The PDK used here is ASAP7 with modified .lib files: the timing, capacitance and power values were changed, while the .lef, .gds and wire RC files are unchanged. All results below are for the modified .lib, and differ from what the original PDK gives.

`config.mk`:
```
export PLATFORM = asap7
export DESIGN_NAME = fifo_frame_reader_flat
export DESIGN_NICKNAME = d
export VERILOG_FILES = /design/src/rtl/fifo_rd_pkg.sv /design/src/rtl/fifo_frame_reader_if.sv /design/src/rtl/fifo_rd_skid.sv /design/src/rtl/fifo_frame_reader.sv /design/src/flat_wrapper.sv
export SDC_FILE = /design/constraint.sdc
export NUM_CORES = 1
export LEC_CHECK = 0
export ABC_AREA = 1
export BC_NLDM_LIB_FILES = /design/modified/asap7sc7p5t_AO_RVT_FF_nldm_211120.lib /design/modified/asap7sc7p5t_INVBUF_RVT_FF_nldm_220122.lib /design/modified/asap7sc7p5t_OA_RVT_FF_nldm_211120.lib /design/modified/asap7sc7p5t_SIMPLE_RVT_FF_nldm_211120.lib /design/modified/asap7sc7p5t_SEQ_RVT_FF_nldm_220123.lib
export BUFFER_PORTS_ARGS = -buffer_cell BUFx2_ASAP7_75t_R
export CAP_MARGIN = 20
export CORE_MARGIN = 1.2
export CORE_UTILIZATION = 30
export CORNER = BC
export CTS_CLUSTER_DIAMETER = 10
export DETAILED_ROUTE_END_ITERATION = 12
export GPL_ROUTABILITY_DRIVEN = 0
export SYNTH_ARGS = -nofsm -noshare
export SYNTH_HDL_FRONTEND = slang
export SYNTH_SLANG_ARGS = --single-unit
```
`constraint.sdc`:
```
# times in ps, capacitances in fF
create_clock -name clk -period 350 [get_ports clk]
set_input_delay 35 -clock clk [delete_from_list [all_inputs] [get_ports clk]]
set_output_delay 35 -clock clk [all_outputs]
set_load 2 [all_outputs]
```
`src/rtl/fifo_rd_pkg.sv`:
```
// ---------------------------------------------------------------------------
// fifo_rd_pkg
// Shared definitions for the FIFO frame reader: the reader state encoding,
// the default data width, the output buffer depth and a small helper that
// counts how many bytes are already committed to the output buffer.
// ---------------------------------------------------------------------------
package fifo_rd_pkg;

   localparam int DW_DEFAULT = 8;
   localparam int OBUF_DEPTH = 2;
   localparam int LEN_W      = 8;

   typedef enum logic {
      HDR,
      PAYLOAD
   } rd_state_t;

   // Bytes that will occupy the output buffer once everything already in
   // motion settles: what is stored, plus a byte on its way back from the
   // FIFO, minus the byte leaving downstream this cycle. A pop always has
   // occ >= 1, so the subtraction never underflows.
   function automatic logic [2:0] pending_count(input logic [1:0] occ,
                                                input logic       inflight,
                                                input logic       pop);
      return {1'b0, occ} + {2'b00, inflight} - {2'b00, pop};
   endfunction

endpackage

```
`src/rtl/fifo_frame_reader_if.sv`:
```
// ---------------------------------------------------------------------------
// fifo_frame_reader_if
// Valid/ready byte stream carrying frame payload with first/last markers.
//   valid : byte on data is valid (master -> slave)
//   ready : slave accepts; transfer when valid && ready (slave -> master)
//   data  : payload byte
//   first : data is the first payload byte of its frame
//   last  : data is the last payload byte of its frame
// ---------------------------------------------------------------------------
interface fifo_frame_reader_if #(
   parameter int DW = fifo_rd_pkg::DW_DEFAULT
);

   logic          valid;
   logic          ready;
   logic [DW-1:0] data;
   logic          first;
   logic          last;

   modport master (
      output valid,
      output data,
      output first,
      output last,
      input  ready
   );

   modport slave (
      input  valid,
      input  data,
      input  first,
      input  last,
      output ready
   );

endinterface

```
`src/rtl/fifo_rd_skid.sv`:
```
// ---------------------------------------------------------------------------
// fifo_rd_skid
// Two-entry output buffer, ordered by arrival. Each entry holds a payload
// byte plus its first/last markers; the head entry drives the stream.
//   clk, reset               : clock and synchronous active-high reset
//   push, push_data/first/last : write a new entry at the tail
//   pop                      : drop the head entry
//   head_data/first/last     : contents of the head entry
//   occ                      : number of stored entries, 0..2
// The caller never pushes into a full buffer and never pops an empty one.
// ---------------------------------------------------------------------------
module fifo_rd_skid
   import fifo_rd_pkg::*;
#(
   parameter int DW = DW_DEFAULT
) (
   input  logic          clk,
   input  logic          reset,
   input  logic          push,
   input  logic [DW-1:0] push_data,
   input  logic          push_first,
   input  logic          push_last,
   input  logic          pop,
   output logic [DW-1:0] head_data,
   output logic          head_first,
   output logic          head_last,
   output logic [1:0]    occ
);

   logic [DW-1:0] data0, data1;
   logic          first0, first1;
   logic          last0, last1;
   logic [1:0]    occ_q;

   // Entry 0 is always the head. A push lands in the first free slot; a pop
   // shifts entry 1 forward. On a simultaneous push and pop with one entry
   // stored, the new byte replaces the head directly and occupancy holds.
   always_ff @(posedge clk) begin
      if (reset) begin
         data0  <= '0;
         data1  <= '0;
         first0 <= 1'b0;
         first1 <= 1'b0;
         last0  <= 1'b0;
         last1  <= 1'b0;
         occ_q  <= 2'd0;
      end else begin
         case ({push, pop})
            2'b10: begin
               if (occ_q == 2'd0) begin
                  data0  <= push_data;
                  first0 <= push_first;
                  last0  <= push_last;
               end else begin
                  data1  <= push_data;
                  first1 <= push_first;
                  last1  <= push_last;
               end
               occ_q <= occ_q + 2'd1;
            end
            2'b01: begin
               data0  <= data1;
               first0 <= first1;
               last0  <= last1;
               occ_q  <= occ_q - 2'd1;
            end
            2'b11: begin
               if (occ_q == 2'd1) begin
                  data0  <= push_data;
                  first0 <= push_first;
                  last0  <= push_last;
               end else begin
                  data0  <= data1;
                  first0 <= first1;
                  last0  <= last1;
                  data1  <= push_data;
                  first1 <= push_first;
                  last1  <= push_last;
               end
            end
            default: begin
            end
         endcase
      end
   end

   assign head_data  = data0;
   assign head_first = first0;
   assign head_last  = last0;
   assign occ        = occ_q;

endmodule

```
`src/rtl/fifo_frame_reader.sv`:
```
// ---------------------------------------------------------------------------
// fifo_frame_reader
// Drains length-prefixed frames (length byte L = 1..255, then L payload
// bytes) from a byte FIFO with one-cycle read latency and presents the
// payload as a valid/ready stream with first/last markers.
//   clk, reset  : clock and synchronous active-high reset
//   fifo_empty  : FIFO empty flag
//   fifo_rd     : FIFO read strobe, one cycle per byte
//   fifo_data   : FIFO read data, valid the cycle after fifo_rd
//   m           : payload stream (master side)
//   frame_done  : pulse the cycle after the last byte of a frame transfers
//   hdr_err     : pulse the cycle after a zero-length header arrives
//   busy        : mid-frame, read in flight, or buffered bytes pending
// ---------------------------------------------------------------------------
module fifo_frame_reader
   import fifo_rd_pkg::*;
#(
   parameter int DW = DW_DEFAULT
) (
   input  logic                clk,
   input  logic                reset,
   input  logic                fifo_empty,
   output logic                fifo_rd,
   input  logic [DW-1:0]       fifo_data,
   fifo_frame_reader_if.master m,
   output logic                frame_done,
   output logic                hdr_err,
   output logic                busy
);

   rd_state_t        state, state_next;
   logic [LEN_W-1:0] remaining, remaining_next;
   logic [LEN_W-1:0] len_loaded, len_next;
   logic             inflight;
   logic             hdr_zero;
   logic [LEN_W-1:0] hdr_len;

   logic             push, push_first, push_last, pop;
   logic [DW-1:0]    head_data;
   logic             head_first, head_last;
   logic [1:0]       occ;
   logic [2:0]       pending;

   assign hdr_len    = fifo_data[LEN_W-1:0];
   assign pop        = m.valid && m.ready;
   assign push       = inflight && (state == PAYLOAD);
   assign push_first = (remaining == len_loaded);
   assign push_last  = (remaining == 8'd1);

   // Read issue: only fetch when the buffer is guaranteed to have room for
   // the byte once it returns. Header reads count as in flight too, which
   // is conservative but keeps the rule uniform. The pop term lets reads
   // resume in the very cycle downstream becomes ready again. Reads are
   // held off during reset so no FIFO byte is lost to a flushed pipeline.
   always_comb begin
      pending = pending_count(occ, inflight, pop);
      fifo_rd = !reset && !fifo_empty && (pending < 3'(OBUF_DEPTH));
   end

   // Next-state logic acts on the byte returning from the FIFO, which is
   // marked by inflight (the strobe of the previous cycle). A zero header
   // is dropped with an error pulse and the reader keeps hunting for a
   // valid header.
   always_comb begin
      state_next     = state;
      remaining_next = remaining;
      len_next       = len_loaded;
      hdr_zero       = 1'b0;
      case (state)
         HDR: begin
            if (inflight) begin
               if (hdr_len == '0) begin
                  hdr_zero = 1'b1;
               end else begin
                  remaining_next = hdr_len;
                  len_next       = hdr_len;
                  state_next     = PAYLOAD;
               end
            end
         end
         PAYLOAD: begin
            if (inflight) begin
               remaining_next = remaining - 8'd1;
               if (remaining == 8'd1) begin
                  state_next = HDR;
               end
            end
         end
         default: begin
            state_next = HDR;
         end
      endcase
   end

   // State register plus the in-flight flag and the registered pulses.
   // Clearing inflight on reset is what discards a byte still returning
   // from a read issued just before reset.
   always_ff @(posedge clk) begin
      if (reset) begin
         state      <= HDR;
         remaining  <= '0;
         len_loaded <= '0;
         inflight   <= 1'b0;
         frame_done <= 1'b0;
         hdr_err    <= 1'b0;
      end else begin
         state      <= state_next;
         remaining  <= remaining_next;
         len_loaded <= len_next;
         inflight   <= fifo_rd;
         frame_done <= pop && head_last;
         hdr_err    <= hdr_zero;
      end
   end

   fifo_rd_skid #(
      .DW(DW)
   ) u_skid (
      .clk       (clk),
      .reset     (reset),
      .push      (push),
      .push_data (fifo_data),
      .push_first(push_first),
      .push_last (push_last),
      .pop       (pop),
      .head_data (head_data),
      .head_first(head_first),
      .head_last (head_last),
      .occ       (occ)
   );

   assign m.valid = (occ != 2'd0);
   assign m.data  = head_data;
   assign m.first = head_first;
   assign m.last  = head_last;

   assign busy = (state == PAYLOAD) || inflight || (occ != 2'd0);

endmodule

```
`src/flat_wrapper.sv`:
```
// flat-port wrapper written by rule: the top's interface ports become plain ports
module fifo_frame_reader_flat import fifo_rd_pkg::*;
#(
   parameter int DW = DW_DEFAULT
)
  (clk, reset, fifo_empty, fifo_rd, fifo_data, frame_done, hdr_err, busy, m_valid, m_data, m_first, m_last, m_ready);
  fifo_frame_reader_if #(.DW(DW)) m_i ();
  input  logic clk;
  input  logic reset;
  input  logic fifo_empty;
  output logic fifo_rd;
  input  logic [DW-1:0] fifo_data;
  output logic frame_done;
  output logic hdr_err;
  output logic busy;
  output wire logic [$bits(m_i.valid)-1:0] m_valid;
  output wire logic [$bits(m_i.data)-1:0] m_data;
  output wire logic [$bits(m_i.first)-1:0] m_first;
  output wire logic [$bits(m_i.last)-1:0] m_last;
  input wire logic [$bits(m_i.ready)-1:0] m_ready;
  assign m_valid = m_i.valid;
  assign m_data = m_i.data;
  assign m_first = m_i.first;
  assign m_last = m_i.last;
  assign m_i.ready = m_ready;
  fifo_frame_reader #(.DW(DW)) u_core (.clk(clk), .reset(reset), .fifo_empty(fifo_empty), .fifo_rd(fifo_rd), .fifo_data(fifo_data), .m(m_i), .frame_done(frame_done), .hdr_err(hdr_err), .busy(busy));
endmodule
```
`asap7_excerpts/config.mk`:
```
# From asap7/config.mk (excerpt)
# The design's config.mk overrides what is set with ?=.
export DONT_USE_CELLS          = *x1p*_ASAP7* *xp*_ASAP7*
export DONT_USE_CELLS          += SDF* ICG*
export IO_PLACER_H             ?= M4
export IO_PLACER_V             ?= M5
export MIN_ROUTING_LAYER       ?= M2
export MIN_CLK_ROUTING_LAYER   ?= M4
export MAX_ROUTING_LAYER       ?= M7
```
`asap7_excerpts/tech.lef`:
```
# From asap7/lef/asap7_tech_1x_201209.lef (excerpt)
LAYER M1
  TYPE ROUTING ;
  DIRECTION VERTICAL ;
  PITCH 0.036 ;
  WIDTH 0.018 ;
END M1
LAYER M2
  TYPE ROUTING ;
  DIRECTION HORIZONTAL ;
  WIDTH 0.018 ;
  PITCH 0.045 0.036 ;
END M2
LAYER M3
  TYPE ROUTING ;
  DIRECTION VERTICAL ;
  PITCH 0.036 ;
  WIDTH 0.018 ;
END M3
LAYER M4
  TYPE ROUTING ;
  DIRECTION HORIZONTAL ;
  PITCH 0.048 ;
  WIDTH 0.024 ;
END M4
LAYER M5
  TYPE ROUTING ;
  DIRECTION VERTICAL ;
  PITCH 0.048 ;
  WIDTH 0.024 ;
END M5
LAYER M6
  TYPE ROUTING ;
  DIRECTION HORIZONTAL ;
  PITCH 0.064 ;
  WIDTH 0.032 ;
END M6
LAYER M7
  TYPE ROUTING ;
  DIRECTION VERTICAL ;
  PITCH 0.064 ;
  WIDTH 0.032 ;
  TYPE ROUTING ;
  DIRECTION VERTICAL ;
END M7
# From asap7/lef/asap7sc7p5t_28_R_1x_220121a.lef (excerpt)
SITE asap7sc7p5t
  CLASS CORE ;
  SIZE 0.054 BY 0.270 ;
END asap7sc7p5t
```
`asap7_excerpts/setRC.tcl`:
```
# From asap7/setRC.tcl (excerpt)
# kohm/um and fF/um, for estimates until the routed wires are extracted.
set_layer_rc -layer M2 -resistance 4.62311E-02 -capacitance 1.84542E-01
set_layer_rc -layer M3 -resistance 3.63251E-02 -capacitance 1.53955E-01
set_layer_rc -layer M4 -resistance 2.03083E-02 -capacitance 1.89434E-01
set_layer_rc -layer M5 -resistance 1.93005E-02 -capacitance 1.71593E-01
set_layer_rc -layer M6 -resistance 1.18619E-02 -capacitance 1.76146E-01
set_layer_rc -layer M7 -resistance 1.25311E-02 -capacitance 1.47030E-01
set_wire_rc -signal -resistance 3.23151E-02 -capacitance 1.73323E-01
set_wire_rc -clock -resistance 5.13971E-02 -capacitance 1.44549E-01
```
`asap7_excerpts/modified/cells.lib`:
```
/* modified .lib: these are not the original PDK's values */
/* Excerpt of the modified library that the flow read. Cells: for some kinds of gate, the type with
   the most total area after synthesis of the first run. Some cells of the worst setup path after
   layout of the first run are included. Delay tables are given for some arcs of that path, cut to
   the rows and columns near its slews and loads. Further tables are examples, with their first few
   index points only. Units and nominal conditions, the same in each file, are given once. Other
   cells, attributes and tables are omitted. */
/* /design/modified/asap7sc7p5t_AO_RVT_FF_nldm_211120.lib (modified) */
library (asap7sc7p5t_AO_RVT_FF_nldm_211120) {
  delay_model : table_lookup;
  capacitive_load_unit (1,ff);
  leakage_power_unit : "1pW";
  time_unit : "1ps";
  voltage_unit : "1V";
  nom_voltage : 0.77;
  lu_table_template (delay_template_7x7_x1) {
    variable_1 : input_net_transition;
    variable_2 : total_output_net_capacitance;
  }
  power_lut_template (power_template_7x7_x1) {
    variable_1 : input_transition_time;
    variable_2 : total_output_net_capacitance;
  }
  cell (AOI21x1_ASAP7_75t_R) {
    area : 0.11664;
    leakage_power () {
      value : 44.4359;
    }
    pin (Y) {
      direction : output;
      function : "(!A1 * !B) + (!A2 * !B)";
      timing () {
        related_pin : "A1";
        timing_sense : negative_unate;
        timing_type : combinational;
        cell_rise (delay_template_7x7_x1) {
          index_1 ("5, 10, 20");
          index_2 ("0.36, 0.72, 1.44");
          values ( \
            "3.34216, 3.92245, 5.0281", \
            "3.86868, 4.51378, 5.63858", \
            "4.58904, 5.33184, 6.65801" \
          );
        }
      }
      internal_power () {
        related_pin : "B";
        when : "(!A1 * !A2)";
        rise_power (power_template_7x7_x1) {
          index_1 ("5, 10, 20");
          index_2 ("0.36, 0.72");
          values ( \
            "0.37352, 0.379019", \
            "0.367234, 0.370285", \
            "0.372116, 0.373207" \
          );
        }
      }
    }
    pin (A1) {
      direction : input;
      capacitance : 1.50015;
    }
    pin (A2) {
      direction : input;
      capacitance : 1.31862;
    }
    pin (B) {
      direction : input;
      capacitance : 1.50236;
    }
  }
}
/* /design/modified/asap7sc7p5t_INVBUF_RVT_FF_nldm_220122.lib (modified) */
library (asap7sc7p5t_INVBUF_RVT_FF_nldm_211120) {
  lu_table_template (delay_template_7x7_x1) {
    variable_1 : input_net_transition;
    variable_2 : total_output_net_capacitance;
  }
  cell (BUFx2_ASAP7_75t_R) {
    area : 0.0729;
    pin (Y) {
      direction : output;
      function : "A";
      timing () {
        related_pin : "A";
        timing_sense : positive_unate;
        timing_type : combinational;
        cell_fall (delay_template_7x7_x1) {
          index_1 ("5, 10");
          index_2 ("1.44, 2.88");
          values ( \
            "13.663, 15.9176", \
            "15.3337, 17.59" \
          );
        }
      }
    }
    pin (A) {
      direction : input;
      capacitance : 0.571272;
    }
  }
  cell (BUFx6f_ASAP7_75t_R) {
    area : 0.1458;
    leakage_power () {
      value : 245.274;
    }
    pin (Y) {
      direction : output;
      function : "A";
    }
    pin (A) {
      direction : input;
      capacitance : 1.31983;
    }
  }
  cell (INVx1_ASAP7_75t_R) {
    area : 0.04374;
    leakage_power () {
      value : 24.4622;
    }
    pin (Y) {
      direction : output;
      function : "!A";
      timing () {
        related_pin : "A";
        timing_sense : negative_unate;
        timing_type : combinational;
        cell_fall (delay_template_7x7_x1) {
          index_1 ("40, 80");
          index_2 ("5.76, 11.52, 23.04");
          values ( \
            "26.7049, 40.0888, 66.1224", \
            "34.9144, 51.9743, 78.5144" \
          );
        }
      }
    }
    pin (A) {
      direction : input;
      capacitance : 0.55381;
    }
  }
}
/* /design/modified/asap7sc7p5t_OA_RVT_FF_nldm_211120.lib (modified) */
library (asap7sc7p5t_OA_RVT_FF_nldm_211120) {
  lu_table_template (delay_template_7x7_x1) {
    variable_1 : input_net_transition;
    variable_2 : total_output_net_capacitance;
  }
  cell (OAI21x1_ASAP7_75t_R) {
    area : 0.11664;
    leakage_power () {
      value : 66.8495;
    }
    pin (Y) {
      direction : output;
      function : "(!A1 * !A2) + (!B)";
      timing () {
        related_pin : "A1";
        timing_sense : negative_unate;
        timing_type : combinational;
        cell_rise (delay_template_7x7_x1) {
          index_1 ("5, 10, 20");
          index_2 ("0.72, 1.44, 2.88");
          values ( \
            "4.34574, 5.43782, 7.55079", \
            "5.20383, 6.27878, 8.39821", \
            "6.63588, 7.96547, 10.2358" \
          );
        }
      }
    }
    pin (A1) {
      direction : input;
      capacitance : 1.00376;
    }
    pin (A2) {
      direction : input;
      capacitance : 0.873925;
    }
    pin (B) {
      direction : input;
      capacitance : 1.1169;
    }
  }
}
/* /design/modified/asap7sc7p5t_SIMPLE_RVT_FF_nldm_211120.lib (modified) */
library (asap7sc7p5t_SIMPLE_RVT_FF_nldm_250407) {
  lu_table_template (delay_template_7x7) {
    variable_1 : input_net_transition;
    variable_2 : total_output_net_capacitance;
  }
  power_lut_template (power_template_7x7) {
    variable_1 : input_transition_time;
    variable_2 : total_output_net_capacitance;
  }
  cell (AND2x2_ASAP7_75t_R) {
    area : 0.08748;
    cell_leakage_power : 47.5225;
    leakage_power () {
      value : 47.5225;
    }
    pin (Y) {
      direction : output;
      function : "(A * B)";
      timing () {
        related_pin : "A";
        timing_sense : positive_unate;
        timing_type : combinational;
        cell_rise (delay_template_7x7) {
          index_1 ("5, 10, 20");
          index_2 ("1.44, 2.88");
          values ( \
            "10.5551, 12.3624", \
            "11.2596, 13.0652", \
            "12.5169, 14.3321" \
          );
        }
      }
    }
    pin (A) {
      direction : input;
      capacitance : 0.480698;
    }
    pin (B) {
      direction : input;
      capacitance : 0.490459;
    }
  }
  cell (NAND2x1_ASAP7_75t_R) {
    area : 0.08748;
    cell_leakage_power : 62.7996;
    leakage_power () {
      value : 62.7996;
    }
    pin (Y) {
      direction : output;
      function : "(!A) + (!B)";
      timing () {
        related_pin : "A";
        timing_sense : negative_unate;
        timing_type : combinational;
        cell_rise (delay_template_7x7) {
          index_1 ("5, 10, 20");
          index_2 ("0.72, 1.44, 2.88");
          values ( \
            "5.19581, 6.53732, 9.14503", \
            "6.29397, 7.64349, 10.269", \
            "8.23718, 9.8429, 12.5719" \
          );
        }
      }
      internal_power () {
        related_pin : "B";
        rise_power (power_template_7x7) {
          index_1 ("5, 10, 20");
          index_2 ("0.72, 1.44, 2.88");
          values ( \
            "0.248632, 0.271836, 0.293066", \
            "0.226767, 0.246899, 0.270314", \
            "0.219037, 0.231081, 0.247237" \
          );
        }
      }
    }
    pin (A) {
      direction : input;
      capacitance : 1.18688;
    }
    pin (B) {
      direction : input;
      capacitance : 1.1886;
    }
  }
  cell (NOR2x1_ASAP7_75t_R) {
    area : 0.08748;
    cell_leakage_power : 24.7714;
    leakage_power () {
      value : 24.7714;
    }
    pin (Y) {
      direction : output;
      function : "(!A * !B)";
      timing () {
        related_pin : "A";
        timing_sense : negative_unate;
        timing_type : combinational;
        cell_rise (delay_template_7x7) {
          index_1 ("5, 10, 20");
          index_2 ("0.72, 1.44");
          values ( \
            "6.31528, 8.07355", \
            "7.44964, 9.26403", \
            "8.91106, 11.0743" \
          );
        }
      }
    }
    pin (A) {
      direction : input;
      capacitance : 1.26375;
    }
    pin (B) {
      direction : input;
      capacitance : 1.28086;
    }
  }
  cell (OR4x1_ASAP7_75t_R) {
    area : 0.10206;
    cell_leakage_power : 48.486;
    leakage_power () {
      value : 48.486;
    }
    pin (Y) {
      direction : output;
      function : "(A) + (B) + (C) + (D)";
      timing () {
        related_pin : "C";
        timing_sense : positive_unate;
        timing_type : combinational;
        cell_fall (delay_template_7x7) {
          index_1 ("20, 40, 80");
          index_2 ("0.72, 1.44");
          values ( \
            "18.8166, 20.7651", \
            "20.8397, 22.8619", \
            "23.9986, 26.0733" \
          );
        }
      }
    }
    pin (A) {
      direction : input;
      capacitance : 0.624084;
    }
    pin (B) {
      direction : input;
      capacitance : 0.582963;
    }
    pin (C) {
      direction : input;
      capacitance : 0.581717;
    }
    pin (D) {
      direction : input;
      capacitance : 0.598921;
    }
  }
  cell (XNOR2x2_ASAP7_75t_R) {
    area : 0.16038;
    cell_leakage_power : 132.754;
    leakage_power () {
      value : 132.754;
    }
    pin (Y) {
      direction : output;
      function : "(A * B) + (!A * !B)";
      timing () {
        related_pin : "A";
        timing_sense : non_unate;
        timing_type : combinational;
        cell_rise (delay_template_7x7) {
          index_1 ("5, 10, 20");
          index_2 ("1.44, 2.88");
          values ( \
            "16.1735, 17.9421", \
            "17.0747, 18.8475", \
            "18.6521, 20.4226" \
          );
        }
      }
    }
    pin (A) {
      direction : input;
      capacitance : 0.963194;
    }
    pin (B) {
      direction : input;
      capacitance : 0.902763;
    }
  }
}
/* /design/modified/asap7sc7p5t_SEQ_RVT_FF_nldm_220123.lib (modified) */
library (asap7sc7p5t_SEQ_RVT_FF_nldm_220123) {
  lu_table_template (delay_template_7x7) {
    variable_1 : input_net_transition;
    variable_2 : total_output_net_capacitance;
  }
  power_lut_template (passive_power_template_7x1) {
    variable_1 : input_transition_time;
  }
  cell (DFFHQNx1_ASAP7_75t_R) {
    area : 0.2916;
    leakage_power () {
      value : 79.8699;
    }
    pin (QN) {
      direction : output;
      function : "IQN";
      timing () {
        related_pin : "CLK";
        timing_sense : non_unate;
        timing_type : rising_edge;
        cell_rise (delay_template_7x7) {
          index_1 ("10, 20");
          index_2 ("5.76, 11.52, 23.04, 46.08");
          values ( \
            "46.2921, 60.1872, 86.6307, 139.081", \
            "48.5363, 62.4188, 88.8705, 141.329" \
          );
        }
      }
    }
    pin (CLK) {
      direction : input;
      capacitance : 0.475029;
      internal_power () {
        when : "(!D * !QN)";
        fall_power (passive_power_template_7x1) {
          index_1 ("5, 10, 20");
          values ( \
            "0.70804, 0.702325, 0.697238" \
          );
        }
      }
    }
    pin (D) {
      direction : input;
      capacitance : 0.565429;
    }
    ff (IQN,IQNN) {
      clocked_on : "CLK";
      next_state : "!D";
    }
  }
}
```
The following results are with the modified .lib, not the original.
Cells and area after synthesis of the first run, for the excerpt's cell types
instances and area
  cell type                      number  total area (um2)
  DFFHQNx1                       42      12.247
  AOI21x1                        35      4.082
  NAND2x1                        31      2.712
  OAI21x1                        15      1.750
  INVx1                          32      1.400
  AND2x2                         13      1.137
  XNOR2x2                        7       1.123
  BUFx6f                         5       0.729
  NOR2x1                         8       0.700
  BUFx2                          8       0.583
  OR4x1                          3       0.306
  types not in the excerpt (16)  84      8.967
  all cells                      283     35.736

Worst setup path after layout of the first run, arc by arc
Loads are pin plus wire capacitance. Wire resistance can move a delay away from a plain table lookup.

launch
  kind = register to output
  clock arrival at the launching flip-flop = 42.4 ps

arcs
  cell type  pins       transitions   input wire delay (ps)  input slew (ps)  fanout  load (fF)  cell delay (ps)
  DFFHQNx1   CLK -> QN  rise -> rise  0.0                    17.9             13      12.57      63.9
  INVx1      A -> Y     rise -> fall  0.9                    72.8             7       6.54       35.3
  OR4x1      C -> Y     fall -> fall  0.7                    47.7             1       0.62       21.2
  BUFx2      A -> Y     fall -> fall  0.0                    6.7              1       2.24       15.4

end of the path
  arrival = 180.0 ps
  data required time = 315.0 ps
  setup slack = 135.0 ps

The following results are with the modified .lib, not the original.
==> flow_summary_export.csv, run 1 <==
group,metric,value,unit
clock_tree,cts.reportedPaths.clkPinSlew,18,ps
layout,stdcell_count,378,
placed_design,dpl_cell_area,38.07,um2
synthesis,syn_area,35.74,um2
route,viasPerCell,6.275,
worst_hold_path,holdPathStages,3,
worst_hold_path,whs_endpoint,"u_core.inflight",
clock_tree,h-tree-depth,2,
setup_path,required,315,ps
timing,fmax,4.650,GHz
timing,period_needed,215.0,ps
die,initial_core_util,31.27,%
die,io_pins,27,
synthesis,yosys_warnings,1,
route,dr.pass1.iters,3,
layout,n_antenna_cell,0,
pwr,power_density,9846,mW/mm2
synthesis,synth_cells,283,
setup_path,r2r-end,"u_core.u_skid.head_first",
layout,areaGrowthSynthToFinish,9.016,%
timing,final_max_slew_viol_count,0,
placed_design,dp_worst_setup_slack,161.4,ps
synthesis,synth_nets,295,
pwr,cellLeakagePower,0.01530,uW
clock_tree,cts_tree,"built",
grt,grt.total_usage,4.714,%
setup_path,crit_type,"flop to output pin",
setup_path,cpLargestDelayFamily,"flip-flops",
synthesis,synth_seq_cells,42,
placed_design,dp_cells,370,
worst_hold_path,hp-class,"input pin to flop",
synthesis,ys_seq_area_share,34.27,%
setup_path,cp.arrival,180,ps
setup_path,r2r_slack,162,ps
setup_path,slowest_stage,"DFFHQNx1",
pwr,peakVddDrop,2.181,mV
grt,grt_pass1_wl,1.088,mm
timing,rsz0062_at_grt,"false",
layout,multi_input_area,19.83,um2
setup_path,crit_chain,"INVx1 > OR4x1 > BUFx2",
route,drc,0,
timing,hold_violations,0,
route,wl_per_cell,1.794,um
layout,ff_latch_area,12.25,um2
timing,fin_ws,135.0,ps
clock_tree,postCtsResizedCells,0,
clock_tree,clk_latency,43,ps
setup_path,end_kind,"output pin",
clock_tree,cts_root_buf,"BUFx4",
die,die_h,13.31,um
clock_tree,clk_path_buf_depth,2,
route,antenna_left,0,
run_status,outcome,"finished, final reports clean",
grt,grt-ovfl-total,0,
grt,grt_max_degree,21,
synthesis,avgSynthCellArea,0.1263,um2
setup_path,reg2reg_from,"u_core.state",
route,vias,2372,
clock_tree,ctsHoldBuffers,0,
layout,fin_area,38.96,um2
setup_path,worst_setup_path_start_kind,"flop",
setup_path,critPathBufInv,2,
layout,final_common_cell,"DFFHQNx1",
grt,first_global_vias,2166,
setup_path,max_stage_delay,64,ps
layout,drive_above_1_share,27.67,%
timing,setup_violations,0,
setup_path,worstPathMaxFanout,13,
die,core,114.3,um2
placed_design,dpl.hpwl,521.7,um
layout,fin_nets,311,
die,num_rows,39,
worst_hold_path,hp-start,"fifo_empty",
setup_path,worst-path-stages,3,
clock_tree,cts_setup_buffers,0,
route,first_iter_violations,50,
die,fp.dieW,13.31,um
timing,tightest_slew,77.47,ps
layout,mostFrequentLayoutCells,"DFFHQNx1 (42), AOI21x1 (35), INVx1 (33)",
timing,holdWs,3.905,ps
timing,timing.final.crit_share,61.44,%
placed_design,io_buffer_count,26,
job,drv_cap,0,
clock_tree,numCtsBuffers,5,
setup_path,rr_worst_depth,7,
timing,max-slew-margin-rel,75.79,%
clock_tree,cts_num_sinks,42,
die,die_area,177.3,um2
synthesis,yosysUniqueCellTypes,27,
layout,filler_cell_count,531,
timing,setup-tns-final,0,ps
timing,clock_skew,2.535,ps
route,postRouteWirelength,678,um
flip-flops by register name, summed over array words and instances, names as in the netlist:
name                      count
u_core.u_skid.head_first      1
u_core.inflight               1
u_core.state                  1
u_core.len_loaded             8
u_core.u_skid.occ             2
u_core.u_skid.last1           1
u_core.u_skid.head_data       8
u_core.frame_done             1
u_core.remaining              8
u_core.u_skid.first1          1
u_core.hdr_err                1
u_core.u_skid.data1           8
u_core.u_skid.head_last       1
power by group:
group	switching, uW	internal [uW]	total, uW
sequential	9.54	185	195
combinational	53.1	34.2	87.4
clock	59.0	42.5	101
total	122	262	384
cells in the mapped netlist:
cell	instances	area, um2
NAND3x1	10	1.604
OAI21x1	15	1.750
OR2x2	2	0.1750
INVx3	3	0.2187
AOI221x1	2	0.4082
NAND2x1	31	2.712
XNOR2x2	7	1.123
AND3x1	6	0.5249
AO21x1	29	2.537
NOR2x2	1	0.1458
AND2x2	13	1.137
OA211x2	5	0.5832
BUFx3	4	0.3499
OR4x1	3	0.3062
AND4x1	2	0.2041
BUFx12f	1	0.2624
NOR2x1	8	0.6998
INVx2	2	0.1166
AO21x2	1	0.1021
BUFx2	8	0.5832
NAND2x2	2	0.2916
INVx1	32	1.400
AOI21x1	35	4.082
OA21x2	13	1.327
BUFx6f	5	0.7290
AO32x1	1	0.1166
DFFHQNx1	42	12.25
per-layer routing:
metal  wire [um]  global-route usage (%)
M7             0                       0
M6             0                       0
M5            17                   1.483
M4            41                   1.375
M3           301                   8.338
M2           319                   11.91
logic make-up after synthesis:
| logic type | after synthesis | synth area share (%) |
|---|---|---|
| xor gates and xnor gates | 7 | 3.142 |
| DFF | 42 | 34.27 |
| buffers and inverters | 55 | 10.24 |
| and+or+nand+nor | 78 | 21.83 |
| AOI/OAI and AO/OA | 101 | 30.52 |
through the flow:
stage,util [%],power [uW]
3_3_place_gp,33.31,289.1
5_1_grt,34.09,394.8
3_5_place_dp,33.31,289.3
6_report,34.09,383.6
4_1_cts,34.09,385.5
2_1_floorplan,-,276.7
cell type report:
class / instances / share of cell area [%]
clock buffer: 6 / 1.909
timing repair buffer: 27 / 5.090
multi-input combinational: 186 / 50.90
inverter: 37 / 4.454
clock inverter: 2 / 0.3743
tap: 78 / 5.838
sequential: 42 / 31.44
worst reg2reg max path, delay by kind of cell (launching register included):
family                 cells  stage delay [ps]
buffers and inverters      3               58
AO/OA/AOI/OAI              3               33
AND/OR/NAND/NOR            1               28
flip-flops                 1               64
worst max-delay path by stage:
stage	startpoint	to	slack, ps
floorplan	u_core.u_skid.occ[1]	u_core.u_skid.data1[1]	220
global placement	u_core.state	u_core.u_skid.head_last	164
detailed placement	u_core.state	u_core.u_skid.head_first	161
CTS	u_core.state	busy	136
global route	u_core.state	busy	132
finish	u_core.state	busy	135
No activity file was read; power rests on OpenSTA's default activity.
==> run 2: changes to the inputs <==
==> constraint.sdc (replaced) <==
# times in ps, capacitances in fF
create_clock -name clk -period 180 [get_ports clk]
set_input_delay 18 -clock clk [delete_from_list [all_inputs] [get_ports clk]]
set_output_delay 18 -clock clk [all_outputs]
set_load 2 [all_outputs]
The following results are with the modified .lib, not the original.
==> run 2 against run 1 <==
Compared with the run above: the run now ends with negative hold slack unresolved; clock power up 99%; clock-buffer cell count did not move; power rose by 97%; hold slack worse by 4.4 ps; via count rose by 1.6%; sequential power rose by 93%; first-iteration DRC count fell by 2.0%; global-route usage increased by 0.14 points; final cell count rose by 5.6%; die area stayed put; highest routed layer unchanged.
==> flow_summary_export.csv, run 2 (same netlist as run 1, synthesis figures left out) <==
group,metric,value,unit
placed_design,dp_worst_setup_slack,32.64,ps
layout,areaGrowthSynthToFinish,13.42,%
clock_tree,numCtsBuffers,5,
route,dr.pass1.iters,3,
timing,final_max_slew_viol_count,0,
timing,tightest_slew,80.09,ps
route,viasPerCell,6.038,
setup_path,crit_type,"flop to output pin",
route,drc,0,
pwr,power_frac_clock,26.5,%
setup_path,r2r-end,"u_core.u_skid.head_data[5]",
setup_path,cpLargestDelayFamily,"flip-flops",
route,antenna_left,0,
setup_path,crit_chain,"INVx1 > OR4x1 > BUFx2",
pwr,pwr-share-seq,49.8,%
clock_tree,h-tree-depth,2,
clock_tree,cts_tree,"built",
timing,holdWs,-0.4929,ps
pwr,power.share.switching,31.94,%
pwr,peakVddDrop,5.598,mV
job,drv_cap,0,
timing,setup_violations,0,
pwr,power_density,18670,mW/mm2
timing,hold_violations,1,
setup_path,required,162,ps
route,first_iter_violations,49,
die,io_pins,27,
grt,grt.total_usage,4.853,%
worst_hold_path,whs_endpoint,"u_core.len_loaded[2]",
placed_design,io_buffer_count,26,
grt,grt-ovfl-total,0,
die,die_h,13.31,um
route,wl_m3,325,um
pwr,cellLeakagePower,0.01636,uW
setup_path,end_kind,"output pin",
die,fp.dieW,13.31,um
clock_tree,clk_latency,44,ps
pwr,internal_power,514.9,uW
timing,setup-tns-final,0,ps
route,vias,2409,
clock_tree,postCtsResizedCells,0,
die,die_area,177.3,um2
grt,grt_pass1_wl,1.126,mm
timing,clock_skew,3.203,ps
timing,max-slew-margin-rel,74.97,%
die,num_rows,39,
timing,fmax,5.839,GHz
clock_tree,cts_setup_buffers,0,
setup_path,critPathBufInv,2,
clock_tree,cts_root_buf,"BUFx4",
setup_path,max_stage_delay,45,ps
route,postRouteWirelength,682,um
clock_tree,cts_num_sinks,42,
layout,fin_nets,332,
timing,timing.final.crit_share,95.14,%
setup_path,rr_worst_depth,5,
layout,n_antenna_cell,0,
layout,ff_latch_area,12.25,um2
setup_path,slowest_stage,"DFFHQNx1",
worst_hold_path,hp-start,"fifo_data[2]",
layout,drive_above_1_share,32.40,%
route,wl_m2,291,um
timing,period_needed,171.3,ps
layout,mostFrequentLayoutCells,"BUFx2 (44), DFFHQNx1 (42), AOI21x1 (35)",
route,dr_wl_m4,47,um
timing,rsz0062_at_grt,"false",
setup_path,worstPathMaxFanout,7,
grt,grt_max_degree,21,
setup_path,worst_setup_path_start_kind,"flop",
layout,utilization,35.46,%
timing,fin_ws,8.746,ps
layout,filler_cell_count,562,
grt,first_global_vias,2316,
pwr,comb_power_share,23.7,%
placed_design,dpl.hpwl,524.4,um
run_status,violations,"negative hold slack",
die,core,114.3,um2
pwr,p_switching,241.7,uW
clock_tree,cts.reportedPaths.clkPinSlew,20,ps
pwr,finalPower,756.5,uW
setup_path,cp.arrival,153,ps
layout,final_common_cell,"BUFx2",
setup_path,reg2reg_from,"u_core.inflight",
clock_tree,clk_path_buf_depth,2,
worst_hold_path,hp-class,"input pin to flop",
die,initial_core_util,31.27,%
route,wl_per_cell,1.709,um
worst_hold_path,holdPathStages,4,
run_status,outcome,"complete, but fails checks",
setup_path,r2r_slack,29,ps
layout,multi_input_area,19.83,um2
run 2: changes by cell type in the layout (fill, tap and decap cells not counted), sizes merged:
cell / change
BUF: +21
run 2: power by group through the flow:
stage / Combinational [uW] / Clock [uW] / Sequential [uW]
6_report: 179 / 201 / 376
3_5_place_dp: 174 / 0 / 390
5_1_grt: 189 / 214 / 377
2_1_floorplan: 152 / 0 / 386
3_3_place_gp: 173 / 0 / 390
4_1_cts: 180 / 205 / 377
run 2: how the worst max path moves through the flow:
stage / start / endpoint / slack [ps] / cells after the start
CTS: u_core.state / busy / 8 / 3
floorplan: u_core.u_skid.occ[1] / u_core.u_skid.data1[1] / 50 / 6
detailed placement: u_core.inflight / u_core.len_loaded[4] / 33 / 6
global placement: u_core.inflight / u_core.len_loaded[4] / 34 / 6
global route: u_core.state / busy / 4 / 3
finish: u_core.state / busy / 9 / 3
run 2: timing repair:
item / CTS / global route
hold endpoints to repair: 34 / 2
hold buffers: 16 / 2
setup endpoints to repair: 0 / 0
run 2: cell type report:
| type | instances | share of cell area (%) |
|---|---|---|
| clock inverters | 2 | 0.3597 |
| clock buffers | 6 | 1.835 |
| multi-input cells | 186 | 48.92 |
| inverters | 37 | 4.281 |
| well taps | 78 | 5.612 |
| flip-flops and latches | 42 | 30.22 |
| repair buffers | 48 | 8.777 |
run 2: worst register-to-register path: stages (launching register included):
cell,delay (ps)
DFFHQNx1,45
NOR2x2,22
AO21x1,35
OA21x2,25
AOI21x1,4
BUFx2,13
run 2: through the flow:
| step | std cells | cell area [um2] |
|---|---|---|
| final | 399 | 40.53 |
| after detailed placement | 373 | 38.33 |
| after floorplan | 283 | 35.74 |
| after CTS | 397 | 40.39 |
| after global routing | 399 | 40.53 |
| after global placement | 373 | 38.33 |
run 2: metal layers:
metal	track usage [%]	share of wire, %	vias to the layer above
M7	0	0	-
M1	-	-	1005
M3	9.524	48	98
M2	11.30	43	1291
M6	0	0	0
M5	1.437	2.5	0
M4	1.331	6.9	15
